File: src/rtl/fft_mdc_pkg.sv
// Shared constants, stage-delay helper and FSM state type for the 32-point MDC FFT stage controllers.
package fft_mdc_pkg;

    localparam int N_FFT = 32;
    localparam int LOG2N = 5;

    typedef enum logic [1:0] {
        IDLE,
        FILL,
        RUN,
        FLUSH
    } mdc_state_t;

    // Delay-line depth of a stage: 8,4,2,1 for stages 0..3 and none for the last stage.
    function automatic int stage_delay(input int stage, input int n = N_FFT);
        return (stage >= LOG2N - 1) ? 0 : n / (4 << stage);
    endfunction

endpackage

File: src/rtl/mdc_pair_counter.sv
// Pair index counter: increments on enable, synchronous load-to-zero, natural wrap at 2^W.
module mdc_pair_counter #(
    parameter int W = 4
) (
    input  logic         clk,
    input  logic         rst,
    input  logic         en,
    input  logic         clr,
    output logic [W-1:0] cnt
);

    logic [W-1:0] cnt_q, cnt_d;

    // clr together with en yields 1: the SOF pair takes index 0 and the next pair is 1.
    always_comb begin
        cnt_d = clr ? '0 : cnt_q;
        if (en) begin
            cnt_d = cnt_d + W'(1);
        end
    end

    // NOTE: sequential state uses non-blocking assignments so all flops sample the same edge.
    always_ff @(posedge clk or posedge rst) begin
        if (rst) begin
            cnt_q <= '0;
        end else begin
            cnt_q <= cnt_d;
        end
    end

    assign cnt = cnt_q;

endmodule

File: src/rtl/mdc_stage_ctrl.sv
// Per-stage sequencer for one radix-2 MDC FFT stage: fill, run, stall, flush and datapath controls.
// The sticky misaligned-SOF flag is built only when MDC_CTRL_ERR_EN is defined.
module mdc_stage_ctrl
    import fft_mdc_pkg::*;
#(
    parameter int N     = N_FFT,
    parameter int STAGE = 0,
    parameter int TW_W  = 4
) (
    input  logic            clk,
    input  logic            rst,
    input  logic            cfg_bypass,
    input  logic            in_valid,
    input  logic            in_sof,
    input  logic            in_last,
    input  logic            err_clr,
    output logic            butter_mode,
    output logic            dl_en,
    output logic            comm_sel,
    output logic [TW_W-1:0] tw_addr,
    output logic            out_valid,
    output logic            out_sof,
    output logic            busy,
    output logic            err_sof
);

    localparam int              D       = stage_delay(STAGE, N);
    localparam int              CBIT    = (D > 1) ? $clog2(D) : 0;
    localparam int              FW      = $clog2(N / 4 + 1);
    localparam logic [TW_W-1:0] TW_MASK = TW_W'((N / 2 >> STAGE) - 1);
    localparam logic [TW_W-1:0] D_IDX   = TW_W'(D);
    localparam logic [FW-1:0]   D_F     = FW'(D);

    mdc_state_t      state_q, state_d;
    logic [FW-1:0]   fcnt_q, fcnt_d;
    logic [TW_W-1:0] tw_addr_q, tw_addr_d;
    logic            dl_en_q, dl_en_d;
    logic            comm_sel_q, comm_sel_d;
    logic            out_valid_q, out_valid_d;
    logic            out_sof_q, out_sof_d;
    logic            busy_q, busy_d;
    logic            butter_mode_q;

    logic [TW_W-1:0] cnt_q;
    logic [TW_W-1:0] idx;
    logic            cnt_en, cnt_clr, upd;

    mdc_pair_counter #(.W(TW_W)) u_pair_counter (
        .clk (clk),
        .rst (rst),
        .en  (cnt_en),
        .clr (cnt_clr),
        .cnt (cnt_q)
    );

    // NOTE: every signal gets a default before the case so no path leaves one unassigned (no latches).
    always_comb begin
        state_d     = state_q;
        fcnt_d      = fcnt_q;
        cnt_en      = 1'b0;
        cnt_clr     = 1'b0;
        idx         = cnt_q;
        upd         = 1'b0;
        dl_en_d     = 1'b0;
        out_valid_d = 1'b0;

        case (state_q)
            IDLE: begin
                if (in_valid && in_sof) begin
                    cnt_en  = 1'b1;
                    cnt_clr = 1'b1;
                    idx     = '0;
                    upd     = 1'b1;
                    dl_en_d = 1'b1;
                    if (D == 0) begin
                        out_valid_d = 1'b1;
                        state_d     = in_last ? IDLE : RUN;
                    end else if (in_last) begin
                        fcnt_d  = D_F;
                        state_d = FLUSH;
                    end else begin
                        fcnt_d  = FW'(1);
                        state_d = (D == 1) ? RUN : FILL;
                    end
                end
            end
            FILL, RUN: begin
                if (in_valid) begin
                    cnt_en      = 1'b1;
                    cnt_clr     = in_sof;
                    idx         = in_sof ? '0 : cnt_q;
                    upd         = 1'b1;
                    dl_en_d     = 1'b1;
                    out_valid_d = (state_q == RUN);
                    if (in_last) begin
                        fcnt_d  = D_F;
                        state_d = (D == 0) ? IDLE : FLUSH;
                    end else if (state_q == FILL) begin
                        fcnt_d = fcnt_q + FW'(1);
                        if (fcnt_q + FW'(1) == D_F) begin
                            state_d = RUN;
                        end
                    end
                end
            end
            FLUSH: begin
                // Drain the delay line; the index keeps advancing as if phantom pairs arrived.
                cnt_en      = 1'b1;
                upd         = 1'b1;
                dl_en_d     = 1'b1;
                out_valid_d = 1'b1;
                fcnt_d      = fcnt_q - FW'(1);
                if (fcnt_q == FW'(1)) begin
                    state_d = IDLE;
                end
            end
            default: state_d = IDLE;
        endcase

        tw_addr_d  = tw_addr_q;
        comm_sel_d = comm_sel_q;
        out_sof_d  = 1'b0;
        if (upd) begin
            tw_addr_d  = (idx & TW_MASK) << STAGE;
            comm_sel_d = (D > 0) ? idx[CBIT] : 1'b0;
            out_sof_d  = out_valid_d && (idx == D_IDX);
        end

        busy_d = (state_d != IDLE);
    end

    always_ff @(posedge clk or posedge rst) begin
        if (rst) begin
            state_q       <= IDLE;
            fcnt_q        <= '0;
            tw_addr_q     <= '0;
            dl_en_q       <= 1'b0;
            comm_sel_q    <= 1'b0;
            out_valid_q   <= 1'b0;
            out_sof_q     <= 1'b0;
            busy_q        <= 1'b0;
            butter_mode_q <= 1'b0;
        end else begin
            state_q       <= state_d;
            fcnt_q        <= fcnt_d;
            tw_addr_q     <= tw_addr_d;
            dl_en_q       <= dl_en_d;
            comm_sel_q    <= comm_sel_d;
            out_valid_q   <= out_valid_d;
            out_sof_q     <= out_sof_d;
            busy_q        <= busy_d;
            butter_mode_q <= cfg_bypass;
        end
    end

`ifdef MDC_CTRL_ERR_EN
    logic err_q, err_d;
    logic err_set;

    // Set has priority over clear so an error in the clearing cycle is not lost.
    always_comb begin
        err_set = in_valid && ((state_q == IDLE && !in_sof) ||
                               ((state_q == FILL || state_q == RUN) && in_sof && cnt_q != '0));
        err_d   = err_clr ? 1'b0 : err_q;
        if (err_set) begin
            err_d = 1'b1;
        end
    end

    always_ff @(posedge clk or posedge rst) begin
        if (rst) begin
            err_q <= 1'b0;
        end else begin
            err_q <= err_d;
        end
    end

    assign err_sof = err_q;
`else
    logic err_clr_unused;
    assign err_clr_unused = err_clr;
    assign err_sof        = 1'b0;
`endif

    assign butter_mode = butter_mode_q;
    assign dl_en       = dl_en_q;
    assign comm_sel    = comm_sel_q;
    assign tw_addr     = tw_addr_q;
    assign out_valid   = out_valid_q;
    assign out_sof     = out_sof_q;
    assign busy        = busy_q;

endmodule
File: config.mk
export PLATFORM = asap7
export DESIGN_NAME = mdc_stage_ctrl
export DESIGN_NICKNAME = d
export VERILOG_FILES = /design/src/rtl/fft_mdc_pkg.sv /design/src/rtl/mdc_pair_counter.sv /design/src/rtl/mdc_stage_ctrl.sv
export SDC_FILE = /design/constraint.sdc
export NUM_CORES = 1
export LEC_CHECK = 0
export ABC_CLOCK_PERIOD_IN_PS = 515
export BUFFER_PORTS_ARGS = -buffer_cell BUFx4_ASAP7_75t_R
export CAP_MARGIN = 15
export CORE_MARGIN = 0.75
export CORE_UTILIZATION = 50
export CORNER = TC
export CTS_CLUSTER_SIZE = 8
export DETAILED_ROUTE_END_ITERATION = 10
export GPL_TIMING_DRIVEN = 0
export HOLD_SLACK_MARGIN = 15.0
export PLACE_DENSITY = 0.74
export SLEW_MARGIN = 20
export SYNTH_ARGS = -nofsm -noshare
export SYNTH_HDL_FRONTEND = slang
export SYNTH_HIERARCHICAL = 1
export SYNTH_MINIMUM_KEEP_SIZE = 0
export SYNTH_SLANG_ARGS = --single-unit
File: constraint.sdc
# times in ps, capacitances in fF
create_clock -name clk -period 515 [get_ports clk]
set_input_delay 77.25 -clock clk [delete_from_list [all_inputs] [get_ports clk]]
set_output_delay 77.25 -clock clk [all_outputs]
set_load 5 [all_outputs]
File: asap7_excerpts/config.mk
# Excerpt of asap7/config.mk
# A value set with ?= is a default, which the design's own settings replace.
export DONT_USE_CELLS          = *x1p*_ASAP7* *xp*_ASAP7*
export DONT_USE_CELLS          += SDF* ICG*
export IO_PLACER_H             ?= M4
export IO_PLACER_V             ?= M5
export PLACE_DENSITY ?= 0.60
export MIN_ROUTING_LAYER       ?= M2
export MIN_CLK_ROUTING_LAYER   ?= M4
export MAX_ROUTING_LAYER       ?= M7
File: asap7_excerpts/tech.lef
# Excerpt of asap7/lef/asap7_tech_1x_201209.lef
LAYER M2
  TYPE ROUTING ;
  DIRECTION HORIZONTAL ;
  WIDTH 0.018 ;
  PITCH 0.045 0.036 ;
END M2
LAYER M3
  TYPE ROUTING ;
  DIRECTION VERTICAL ;
  PITCH 0.036 ;
  WIDTH 0.018 ;
END M3
LAYER M4
  TYPE ROUTING ;
  DIRECTION HORIZONTAL ;
  PITCH 0.048 ;
  WIDTH 0.024 ;
END M4
LAYER M5
  TYPE ROUTING ;
  DIRECTION VERTICAL ;
  PITCH 0.048 ;
  WIDTH 0.024 ;
END M5
LAYER M6
  TYPE ROUTING ;
  DIRECTION HORIZONTAL ;
  PITCH 0.064 ;
  WIDTH 0.032 ;
END M6
LAYER M7
  TYPE ROUTING ;
  DIRECTION VERTICAL ;
  PITCH 0.064 ;
  WIDTH 0.032 ;
  TYPE ROUTING ;
  DIRECTION VERTICAL ;
END M7
# Excerpt of asap7/lef/asap7sc7p5t_28_R_1x_220121a.lef
SITE asap7sc7p5t
  CLASS CORE ;
  SIZE 0.054 BY 0.270 ;
END asap7sc7p5t
File: asap7_excerpts/setRC.tcl
# Excerpt of asap7/setRC.tcl
# Resistance in kohm and capacitance in fF, per um of wire. Final timing uses extracted values instead.
set_layer_rc -layer M2 -resistance 4.62311E-02 -capacitance 1.84542E-01
set_layer_rc -layer M3 -resistance 3.63251E-02 -capacitance 1.53955E-01
set_layer_rc -layer M4 -resistance 2.03083E-02 -capacitance 1.89434E-01
set_layer_rc -layer M5 -resistance 1.93005E-02 -capacitance 1.71593E-01
set_layer_rc -layer M6 -resistance 1.18619E-02 -capacitance 1.76146E-01
set_layer_rc -layer M7 -resistance 1.25311E-02 -capacitance 1.47030E-01
set_wire_rc -signal -resistance 3.23151E-02 -capacitance 1.73323E-01
set_wire_rc -clock -resistance 5.13971E-02 -capacitance 1.44549E-01
File: asap7_excerpts/cells.lib
/* Parts of the Liberty data used for synthesis and timing (excerpt, values as in the source).
   Cells: for some kinds of gate, the type with the most instances after synthesis (run 1). It also
   covers part of the worst setup path after layout (run 1). Some of that path's arcs have their
   delay table, in full. Where several tables fit an arc's edges, the slowest sets its delay; tables
   that set no delay on this path are left out. Units and nominal conditions, the same in each file,
   are given once. Everything else is left out. */
/* asap7/lib/NLDM/asap7sc7p5t_INVBUF_RVT_TT_nldm_220122.lib.gz */
library (asap7sc7p5t_INVBUF_RVT_TT_nldm_211120) {
  delay_model : table_lookup;
  capacitive_load_unit (1,ff);
  leakage_power_unit : "1pW";
  time_unit : "1ps";
  voltage_unit : "1V";
  nom_temperature : 25;
  nom_voltage : 0.7;
  operating_conditions (PVT_0P7V_25C) {
    process : 1;
    temperature : 25;
    voltage : 0.7;
  }
  cell (INVx1_ASAP7_75t_R) {
    area : 0.04374;
    leakage_power () {
      value : 51.1588;
    }
    pin (Y) {
      direction : output;
      function : "!A";
    }
    pin (A) {
      direction : input;
      capacitance : 0.619928;
      rise_capacitance : 0.619928;
      fall_capacitance : 0.619647;
    }
  }
}
/* asap7/lib/NLDM/asap7sc7p5t_OA_RVT_TT_nldm_211120.lib.gz */
library (asap7sc7p5t_OA_RVT_TT_nldm_211120) {
  lu_table_template (delay_template_7x7_x1) {
    variable_1 : input_net_transition;
    variable_2 : total_output_net_capacitance;
  }
  cell (OAI21x1_ASAP7_75t_R) {
    area : 0.11664;
    pin (Y) {
      direction : output;
      function : "(!A1 * !A2) + (!B)";
      timing () {
        related_pin : "B";
        timing_sense : negative_unate;
        timing_type : combinational;
        when : "(!A1 * A2)";
        cell_rise (delay_template_7x7_x1) {
          index_1 ("5, 10, 20, 40, 80, 160, 320");
          index_2 ("0.72, 1.44, 2.88, 5.76, 11.52, 23.04, 46.08");
          values ( \
            "5.88369, 7.38164, 10.3578, 16.1743, 27.6714, 50.6539, 96.2304", \
            "7.60253, 9.22537, 12.1412, 17.976, 29.5605, 52.441, 97.9558", \
            "10.0604, 12.2765, 15.8883, 21.7398, 33.3176, 56.1454, 101.611", \
            "13.3827, 16.5399, 21.5145, 29.0774, 40.9278, 63.4128, 109.339", \
            "17.9001, 22.2885, 29.1687, 39.7426, 55.1024, 79.0053, 123.973", \
            "23.9921, 30.0369, 39.4875, 54.3169, 75.889, 107.361, 154.853", \
            "32.6278, 40.5544, 53.4187, 73.6242, 103.975, 147.918, 211.22" \
          );
        }
      }
    }
    pin (A1) {
      direction : input;
      capacitance : 1.1124;
      rise_capacitance : 1.1124;
      fall_capacitance : 1.09705;
    }
    pin (A2) {
      direction : input;
      capacitance : 0.952497;
      rise_capacitance : 0.952497;
      fall_capacitance : 0.952422;
    }
    pin (B) {
      direction : input;
      capacitance : 1.25069;
      rise_capacitance : 1.24855;
      fall_capacitance : 1.25069;
    }
  }
}
/* asap7/lib/NLDM/asap7sc7p5t_SEQ_RVT_TT_nldm_220123.lib */
library (asap7sc7p5t_SEQ_RVT_TT_nldm_220123) {
  cell (DFFASRHQNx1_ASAP7_75t_R) {
    area : 0.37908;
    leakage_power () {
      value : 288.555;
    }
    pin (QN) {
      direction : output;
      function : "IQN";
    }
    pin (CLK) {
      direction : input;
      capacitance : 0.462899;
      rise_capacitance : 0.462899;
      fall_capacitance : 0.461096;
    }
    pin (D) {
      direction : input;
      capacitance : 0.561679;
      rise_capacitance : 0.561679;
      fall_capacitance : 0.558755;
    }
    pin (RESETN) {
      direction : input;
      capacitance : 0.73979;
      rise_capacitance : 0.73979;
      fall_capacitance : 0.737324;
    }
    pin (SETN) {
      direction : input;
      capacitance : 1.07945;
      rise_capacitance : 1.07724;
      fall_capacitance : 1.07945;
    }
    ff (IQN,IQNN) {
      clear : "!SETN";
      clocked_on : "CLK";
      next_state : "!D";
      preset : "!RESETN";
    }
  }
}
/* asap7/lib/NLDM/asap7sc7p5t_SIMPLE_RVT_TT_nldm_211120.lib.gz */
library (asap7sc7p5t_SIMPLE_RVT_TT_nldm_211120) {
  lu_table_template (delay_template_7x7_x1) {
    variable_1 : input_net_transition;
    variable_2 : total_output_net_capacitance;
  }
  cell (AND4x1_ASAP7_75t_R) {
    area : 0.10206;
    leakage_power () {
      value : 92.1278;
    }
    pin (Y) {
      direction : output;
      function : "(A * B * C * D)";
    }
    pin (A) {
      direction : input;
      capacitance : 0.59462;
      rise_capacitance : 0.593463;
      fall_capacitance : 0.59462;
    }
    pin (B) {
      direction : input;
      capacitance : 0.552521;
      rise_capacitance : 0.552521;
      fall_capacitance : 0.541169;
    }
    pin (C) {
      direction : input;
      capacitance : 0.549304;
      rise_capacitance : 0.549304;
      fall_capacitance : 0.53609;
    }
    pin (D) {
      direction : input;
      capacitance : 0.567779;
      rise_capacitance : 0.567779;
      fall_capacitance : 0.554802;
    }
  }
  cell (OR4x1_ASAP7_75t_R) {
    area : 0.10206;
    leakage_power () {
      value : 88.8269;
    }
    pin (Y) {
      direction : output;
      function : "(A) + (B) + (C) + (D)";
    }
    pin (A) {
      direction : input;
      capacitance : 0.596175;
      rise_capacitance : 0.596175;
      fall_capacitance : 0.592498;
    }
    pin (B) {
      direction : input;
      capacitance : 0.551855;
      rise_capacitance : 0.541074;
      fall_capacitance : 0.551855;
    }
    pin (C) {
      direction : input;
      capacitance : 0.547777;
      rise_capacitance : 0.537029;
      fall_capacitance : 0.547777;
    }
    pin (D) {
      direction : input;
      capacitance : 0.567232;
      rise_capacitance : 0.554792;
      fall_capacitance : 0.567232;
    }
  }
  cell (OR5x1_ASAP7_75t_R) {
    area : 0.11664;
    pin (Y) {
      direction : output;
      function : "(A) + (B) + (C) + (D) + (E)";
      timing () {
        related_pin : "D";
        timing_sense : positive_unate;
        timing_type : combinational;
        cell_fall (delay_template_7x7_x1) {
          index_1 ("5, 10, 20, 40, 80, 160, 320");
          index_2 ("0.72, 1.44, 2.88, 5.76, 11.52, 23.04, 46.08");
          values ( \
            "44.6908, 49.2115, 56.4954, 68.3549, 88.8618, 127.063, 201.907", \
            "45.8259, 50.3696, 57.6235, 69.4994, 90.048, 128.197, 203.048", \
            "47.8468, 52.3726, 59.6515, 71.5095, 92.0576, 130.219, 205.047", \
            "51.3961, 55.9351, 63.1926, 75.0521, 95.6129, 133.757, 208.621", \
            "56.8545, 61.5112, 68.937, 80.9289, 101.544, 139.736, 214.59", \
            "64.6444, 69.4907, 77.1637, 89.4684, 110.467, 149.096, 224.027", \
            "76.0607, 81.3462, 89.5397, 102.439, 123.923, 162.694, 238.036" \
          );
        }
      }
    }
    pin (A) {
      direction : input;
      capacitance : 0.516661;
      rise_capacitance : 0.516661;
      fall_capacitance : 0.515297;
    }
    pin (B) {
      direction : input;
      capacitance : 0.469667;
      rise_capacitance : 0.458156;
      fall_capacitance : 0.469667;
    }
    pin (C) {
      direction : input;
      capacitance : 0.468006;
      rise_capacitance : 0.456165;
      fall_capacitance : 0.468006;
    }
    pin (D) {
      direction : input;
      capacitance : 0.468636;
      rise_capacitance : 0.457041;
      fall_capacitance : 0.468636;
    }
    pin (E) {
      direction : input;
      capacitance : 0.505944;
      rise_capacitance : 0.493509;
      fall_capacitance : 0.505944;
    }
  }
}
; ---- Word-level counts from Yosys, hierarchy flattened
; Index checks and enable logic that the tools add are counted.
[word_totals]
register_bits = 20
in_bits = 7
elab_cells = 56
output_inout_bits = 11
[classes]
n_addsub = 3
reduce_logical = 6
eq_ne = 9
n_mux = 28
[op_table]
columns = cell, n
row1 = 2-to-1 mux 4 bit, 10
row2 = 2-to-1 mux 2 bit, 7
row3 = case mux 4 bit (3 select lines), 1
row4 = adder 4 x 1 -> 4 bit (second input constant), 2
row5 = == test 4 bit (second input constant), 2
row6 = case mux 4 bit (2 select lines), 1
row7 = case mux 2 bit (3 select lines), 1
row8 = 2-to-1 mux 1 bit, 5
row9 = == test 2 bit (second input constant), 2
row10 = == test 4 x 1 -> 1 bit (second input constant), 1
row11 = != test 2 bit (second input constant), 2
row12 = case mux 1 bit (2 select lines), 2
row13 = subtractor 4 x 1 -> 4 bit (second input constant), 1
row14 = != test 3 bit (second input constant), 1
row15 = case mux 1 bit (3 select lines), 1
row16 = AND reduction 3 bit, 1
row17 = == test 2 x 1 -> 1 bit (second input constant), 1
row18 = logical AND 1 bit, 2
row19 = logical NOT 2 bit, 1
row20 = nonzero test 2 bit, 1
row21 = OR reduction 2 bit, 1

; ---- Depth between registers and ports, before layout
; Gate-level depths: netlist (run 1).
[logic_depth]
word_depth = 8
ltp_mapped = 7
ltp_nobuf = 6

; ---- Hierarchy
; Netlist (run 1), hierarchy kept.
[modules_own_cells]
columns = mod, area_per_inst_um2, cells_per_inst, seq_area_each_um2, instances
row1 = mdc_stage_ctrl, 14.551, 114, 5.686, 1
row2 = mdc_pair_counter, 3.324, 23, 1.516, 1

; ---- Worst setup path before layout (run 1)
; No wires, ideal clock.
[synth_timing]
path_type = register -> register
startpoint = register state_q[0]
endpoint = register u_pair_counter.cnt_q[3] (netlist: u_pair_counter/cnt[3])
path_slack_ps = 229.6
stages_incl_launch_ff = 8
period_less_slack_ps = 285.4
t_arrival_ps = 261.1
required_time_ps = 490.7
setup_ps = 24.3
path_buffers = 1
path_cell_list = DFFASRHQNx1 -> BUFx3 -> NAND2x1 -> OR2x2 -> AND2x2 -> INVx1 -> OR5x1 -> OAI21x1
[synth_between]
elab_cells_between_ends = 10
classes_between = add/sub: 1 / eq/ne: 3 / mux: 4 / reduce/logical: 2
[synth_rtl]
columns = item, line_no
row1 = start: declaration, mdc_stage_ctrl.sv:34  ; mdc_state_t state_q, state_d;
row2 = start signal: assignment, mdc_stage_ctrl.sv:144  ; state_q <= state_d;
row3 = == test 2 bit / == test 2 x 1 -> 1 bit (equally long branches), mdc_stage_ctrl.sv:67  ; case (state_q)
row4 = OR reduction 2 bit, mdc_stage_ctrl.sv:67
row5 = case mux 1 bit (3 select lines) *, mdc_stage_ctrl.sv:67
row6 = named net cnt_en, mdc_stage_ctrl.sv:46  ; logic cnt_en, cnt_clr, upd;
row7 = 2-to-1 mux 4 bit *, mdc_pair_counter.sv:17  ; if (en) begin
row8 = named net u_pair_counter.cnt_d[3], mdc_pair_counter.sv:12  ; logic [W-1:0] cnt_q, cnt_d;
row9 = end signal: assignment, mdc_pair_counter.sv:27  ; cnt_q <= cnt_d;
row10 = end: declaration, mdc_pair_counter.sv:12
; Mark *: on every way through the listed nets, which the timed path passes. The rest lies on a longest branch.
; A chain may end at the register's enable or synchronous reset.

; ---- Worst setup path in the final report (run 1)
; Same ends and word-level chain as after synthesis.

; ---- The excerpt's cells in the synthesized netlist (run 1)
[synth_cells_by_type]
columns = lib_cell, n, area_um2
row1 = INVx1, 24, 1.050
row2 = DFFASRHQNx1, 19, 7.203
row3 = OR4x1, 8, 0.816
row4 = AND4x1, 7, 0.714
row5 = OAI21x1, 4, 0.467
row6 = OR5x1, 1, 0.117
row7 = types not in the excerpt (26), 74, 7.509
row8 = total, 137, 17.875

; ---- Slew, load and delay along the final worst setup path (run 1)
; Extracted parasitics: loads include the wires, and delays are computed at the effective capacitance, not at the whole load.
[layout_launch]
path_type = register -> register
launch_clock_arrival_ps = 46.9
[layout_path_arcs]
columns = lib_cell, pins, edge_in_out, wire_delay_in_ps, input_slew_ps, load_cap_fF, cell_delay_ps, out_arrival_ps
row1 = DFFASRHQNx1, CLK to QN, rise to fall, 0.0, 35.8, 3.40, 79.1, 126.0
row2 = BUFx3, A to Y, fall to fall, 0.2, 42.3, 7.57, 36.7, 162.8
row3 = NAND2x1, B to Y, fall to rise, 0.7, 23.4, 1.58, 18.3, 181.9
row4 = OR2x2, B to Y, rise to rise, 0.0, 30.4, 2.57, 28.4, 210.3
row5 = AND2x2, B to Y, rise to rise, 0.2, 16.2, 6.83, 34.6, 245.1
row6 = INVx1, A to Y, rise to fall, 1.0, 36.2, 3.54, 25.7, 271.7
row7 = OR5x1, D to Y, fall to fall, 0.1, 32.0, 1.31, 53.6, 325.5
row8 = OAI21x1, B to Y, fall to rise, 0.1, 21.0, 0.95, 10.9, 336.5
[layout_capture]
t_arrival_ps = 336.6
required_time_ps = 544.7
path_slack_ps = 208.0

==> impl_metrics.yaml, run 1 <==
status:
  outcome: "finished clean"
logic_synthesis:
  ys_warn_count: 33
  synthCells: 137
  synth_flop_cell: "DFFASRHQNx1"
  synth.top_cells.by_area: "DFFASRHQNx1 (40%), INVx1 (5.9%), OR4x1 (4.6%), AND4x1 (4.0%), AO21x1 (3.4%)"
  ys_seq_elements: 19
  synth_commonest_cells: "INVx1 (24), DFFASRHQNx1 (19), OR4x1 (8)"
  synth.distinct_cells: 32
  yosysTopAreaCell: "DFFASRHQNx1"
  syn_area_um2: 17.9
  yosysMostFrequentCell: "INVx1"
  async_flop_share_pct: 100
  seq_area_frac_synth_pct: 40.3
  synth_top_area_share_pct: 40.3
  syn_avg_cell_area_um2: 0.130
global_routing:
  grt_pass1_wl_um: 533
  grt_max_degree: 16
  grt-ovfl-total: 0
  grt.total_usage_pct: 7.16
  grt_pass1_vias: 1243
route:
  final_antenna_net_count: 0
  initialDrtViolationCount: 69
  firstDrtPassIters: 4
  routed_via_density: 6.13
  drt-total-wl_um: 303
  vias: 1317
  wl_per_cell_um: 1.41
  drc: 0
power_and_ir_drop:
  vdd_drop_max_mv: 3.03
  p_total_uw: 278
  p_per_area_nw_per_um2: 12800
  p_leak_nw: 14.4
layout:
  fin_area_um2: 21.7
  fin_nets: 181
  diodes: 0
  layout-area-overhead-vs-synth_pct: 21.3
  drive_gt1_share_pct: 30.1
  fin_util_pct: 64.4
clock_network:
  cts_setup_buffers: 0
  cts_max_level: 1
  hold_buffers: 0
  cts_num_sinks: 19
  insertion_delay_ps: 47
  cts_tree: "built"
  cts_root_buf: "BUFx2"
  ctsLongestPathBuffers: 2
  cts_buffers: 3
  post_cts_resized: 0
  cts.reportedPaths.clkPinSlew_ps: 38
floorplanning:
  coreArea_um2: 33.7
  dieArea_um2: 55.9
  pin_count: 18
  start_util_pct: 53.1
  die_w_um: 7.48
  die_height_um: 7.48
  fp-row-count: 21
sta:
  tns_ps: 0
  skew_ps: 4.32
  finalCritPeriodShare_pct: 59.6
  rsz0062_at_grt: "false"
  fmax_mhz: 3260
  hold_viol_final: 0
  relSlewSlack_pct: 60.6
  setup_viol: 0
  drv_slew: 0
  finalCriticalPeriod_ps: 307
  worst_slew_pin_slew_ps: 126
critical_path:
  slowest_stage: "DFFASRHQNx1"
  critPathLaunchType: "flip-flop"
  worstSetupEndpointType: "flip-flop"
  crit_buf_inv: 2
  required_ps: 545
  ff2ff_setup_slack_ps: 208
  cpPeakStageDelay_ps: 79
  path_class: "flip-flop to flip-flop"
  crit_family: "simple AND/OR/NAND/NOR gates"
  crit_chain: "BUFx3 -> NAND2x1 -> OR2x2 -> AND2x2 -> INVx1 -> OR5x1 -> OAI21x1"
  arrival_ps: 337
  cp_max_fo: 10
place:
  hpwl_um: 230
  gp_congestion: 0.504
  portBuffers: 15
  dpl-instance-area_um2: 21.4
job:
  cap_viol_max_count: 0
min_path:
  hold_class: "input port to flip-flop"
## kinds of logic (layout without fill, tap and decap cells)
logic type                Yosys count  in the layout  share of synthesized area, %
buffers and inverters              35             54                          10.9
DFF                                19             19                          40.3
other                               3             20                         0.734
AOI/OAI and AO/OA                  27             27                          18.2
xor gates and xnor gates            2              2                          1.79
and+or+nand+nor                    51             51                          28.1
## through the flow
step	worst slack (ps)	hold slack, ps	std cells
floorplan	230	54.8	154
global placement	215	56.0	211
detailed placement	211	56.5	211
CTS	210	29.0	215
global route	197	27.0	215
finish	208	30.4	215
## placed cells by master, fill, tap and decap left out, types with 6 or more instances in the layout
cell         instances
AND2x2               6
DFFASRHQNx1         19
NOR2x1               7
OR4x1                8
BUFx4               15
TIEHIx1             19
AO21x1               7
BUFx2                6
INVx1               24
AND4x1               7
## registers in the layout, summed over array words and instances, names as in the netlist
signal              count
state_q                 2
tw_addr                 4
u_pair_counter/cnt      4
butter_mode             1
dl_en                   1
out_sof                 1
out_valid               1
fcnt_q                  4
busy                    1
## final cells by class
class / instances / area (µm²)
Buffer: 7 / 0.656
Clock buffer: 3 / 0.219
Clock inverter: 1 / 0.0875
Fill cell: 184 / 12.0
Inverter: 28 / 1.30
Multi-Input combinational cell: 80 / 8.59
Sequential cell: 19 / 7.20
Tap cell: 42 / 1.22
Tie cell: 20 / 0.875
Timing Repair Buffer: 15 / 1.53
## where the power goes
group          switching, mW  internal, mW  total (mW)  leakage (nW)
logic                 0.0908        0.0817       0.173          10.8
registers             0.0169        0.0666      0.0835          3.21
clock network         0.0150       0.00700      0.0220         0.307
total                  0.123         0.155       0.278          14.4
## worst paths after layout
kind | start | to | cells past startpoint
setup / recovery | state_q[0]$_DFF_PP0_ | u_pair_counter/cnt[3]$_DFF_PP0_ | 7
hold / removal | cfg_bypass | butter_mode$_DFF_PP0_ | 1
setup reg to reg | state_q[0]$_DFF_PP0_ | u_pair_counter/cnt[3]$_DFF_PP0_ | 7
hold reg to reg | tw_addr[0]$_DFFE_PP0P_ | tw_addr[0]$_DFFE_PP0P_ | 1
max in group asynchronous | rst | fcnt_q[3]$_DFFE_PP0P_ | 2
min in group asynchronous | rst | u_pair_counter/cnt[3]$_DFF_PP0_ | 2
## routing by layer
metal | wire [µm] | GRT usage, %
M5 | 5 | 1.87
M4 | 25 | 1.47
M2 | 114 | 17.2
M3 | 157 | 14.4
M7 | 0 | 0
M6 | 0 | 0
(Power assumes the default switching activity.)
==> run 2: changes to the inputs <==
--- a/config.mk
+++ b/config.mk
@@ -5,7 +5,7 @@
 export SDC_FILE = /design/constraint.sdc
 export NUM_CORES = 1
 export LEC_CHECK = 0
-export ABC_CLOCK_PERIOD_IN_PS = 515
+export ABC_CLOCK_PERIOD_IN_PS = 305
 export BUFFER_PORTS_ARGS = -buffer_cell BUFx4_ASAP7_75t_R
 export CAP_MARGIN = 15
 export CORE_MARGIN = 0.75
==> constraint.sdc (replaced) <==
# times in ps, capacitances in fF
create_clock -name clk -period 305 [get_ports clk]
set_input_delay 45.75 -clock clk [delete_from_list [all_inputs] [get_ports clk]]
set_output_delay 45.75 -clock clk [all_outputs]
set_load 5 [all_outputs]
==> run 2 against run 1 <==
Compared with the run above:
- hold slack got worse by 12 ps
- global-route usage barely moved
- sequential power rose by 68%
- clock power rose by 69%
- fmax rose by 4.9%
- combinational power rose by 75%
- critical path depth fell by 1
- utilization rose by 1.4 points
- largest cell class unchanged
==> impl_metrics.yaml, run 2 (synthesis gave the netlist of run 1 again) <==
status:
  outcome: "finished clean"
sta:
  skew_ps: 4.50
  finalCritPeriodShare_pct: 95.9
  drv_slew: 0
  finalCriticalPeriod_ps: 293
  worst_slew_pin_slew_ps: 126
  setup_viol: 0
  fmax_mhz: 3420
  rsz0062_at_grt: "false"
  hold_viol_final: 0
  tns_ps: 0
  relSlewSlack_pct: 60.6
route:
  drt-total-wl_um: 306
  maxUsedRoutingLayer: "M5"
  wl_m3_um: 160
  drc: 0
  route.m4.wl_um: 26
  routed_via_density: 6.12
  initialDrtViolationCount: 60
  firstDrtPassIters: 3
  wl_m2_um: 114
  wl_per_cell_um: 1.39
  final_antenna_net_count: 0
  vias: 1347
layout:
  final_common_cell: "INVx1"
  fill_cells: 191
  mostFrequentLayoutCells: "INVx1 (23), DFFASRHQNx1 (19), TIEHIx1 (19)"
  diodes: 0
  fin_nets: 186
  ff_latch_area_um2: 7.20
  drive_gt1_share_pct: 32.6
  layout-area-overhead-vs-synth_pct: 23.9
  multiInputGateArea_um2: 8.59
power_and_ir_drop:
  p_leak_nw: 14.9
  p_total_uw: 479
  vdd_drop_max_mv: 5.03
  p_per_area_nw_per_um2: 21600
critical_path:
  slowest_stage: "DFFASRHQNx1"
  required_ps: 335
  cpPeakStageDelay_ps: 80
  path_class: "flip-flop to flip-flop"
  crit_family: "simple AND/OR/NAND/NOR gates"
  crit_chain: "INVx1 -> AO21x1 -> AND2x2 -> INVx2 -> OR5x1 -> OAI21x1"
  critPathLaunchType: "flip-flop"
  crit_buf_inv: 2
  cp_max_fo: 8
  worstSetupEndpointType: "flip-flop"
  arrival_ps: 322
global_routing:
  grt-ovfl-total: 0
  grt_pass1_vias: 1249
  grt.total_usage_pct: 7.18
  grt_max_degree: 16
  grt_pass1_wl_um: 535
clock_network:
  cts_buffers: 3
  cts.reportedPaths.clkPinSlew_ps: 38
  cts_root_buf: "BUFx2"
  cts_max_level: 1
  ctsLongestPathBuffers: 2
  cts_tree: "built"
  cts_num_sinks: 19
  insertion_delay_ps: 47
floorplanning:
  die_height_um: 7.48
  die_w_um: 7.48
  coreArea_um2: 33.7
  dieArea_um2: 55.9
  pin_count: 18
  fp-row-count: 21
  start_util_pct: 53.1
job:
  cap_viol_max_count: 0
place:
  portBuffers: 15
  gp_congestion: 0.504
  hpwl_um: 230
min_path:
  hold_class: "input port to async pin"
[run 2: cell count changes in the layout (fill, tap and decap cells not counted)]
cell / previous run / this run
BUFx2: 6 / 9
INVx1: 24 / 23
BUFx6f: 1 / 2
INVx2: 3 / 4
BUFx3: 2 / 3
[run 2: where the power goes]
part           total, mW  switching [mW]  internal, mW  leakage (nW)
registers          0.140          0.0276         0.113          3.21
clock network     0.0372          0.0254        0.0118         0.307
logic              0.302           0.156         0.145          11.4
total              0.479           0.209         0.270          14.9
[run 2: cell type report]
cell class              count  share of cell area, %
inverters                  28                   5.92
flip-flops and latches     19                   32.5
clock buffers               3                  0.987
tie cells                  20                   3.95
repair buffers             20                   8.69
well taps                  42                   5.53
plain buffers               7                   3.23
clock inverters             1                  0.395
multi-input cells          80                   38.8
[run 2: per-layer routing]
layer  up-vias  global-route usage [%]
M1         531                       -
M2         735                    17.3
M3          71                    14.4
M4          10                    1.47
M5           0                    1.87
M6           0                       0
M7           -                       0
[run 2: per-stage QoR]
step	instance area [µm²]	utilization [%]	instances	hold slack, ps	worst slack [ps]
global placement	21.4	63.5	211	56.0	4.77
floorplan	18.6	-	154	33.2	19.6
finish	22.1	65.8	220	18.2	12.5
detailed placement	21.4	63.5	211	56.5	1.15
CTS	21.9	65.0	218	16.7	0.0439
global route	22.1	65.8	220	17.8	0.803
[run 2: tightest hold or removal path, delay by kind of cell]
family                 cells  cell delay (ps)
buffers and inverters      3               56
[run 2: worst paths after layout]
check	from	endpoint	cells past startpoint	slack (ps)
max	state_q[0]$_DFF_PP0_	u_pair_counter/cnt[3]$_DFF_PP0_	6	12
min	rst	u_pair_counter/cnt[3]$_DFF_PP0_	3	18
max reg2reg	state_q[0]$_DFF_PP0_	u_pair_counter/cnt[3]$_DFF_PP0_	6	12
min reg2reg	tw_addr[0]$_DFFE_PP0P_	tw_addr[0]$_DFFE_PP0P_	1	54
max in group asynchronous	rst	fcnt_q[3]$_DFFE_PP0P_	3	230
min in group clk	in_valid	out_valid$_DFF_PP0_	2	31
[run 2: timing repair]
action                                  in CTS  in global routing
hold buffers                                 3                  0
endpoints found under the setup margin       0                  1
setup buffers                                0                  2
endpoints found under the hold margin        5                  0
gates resized for setup                      0                  2
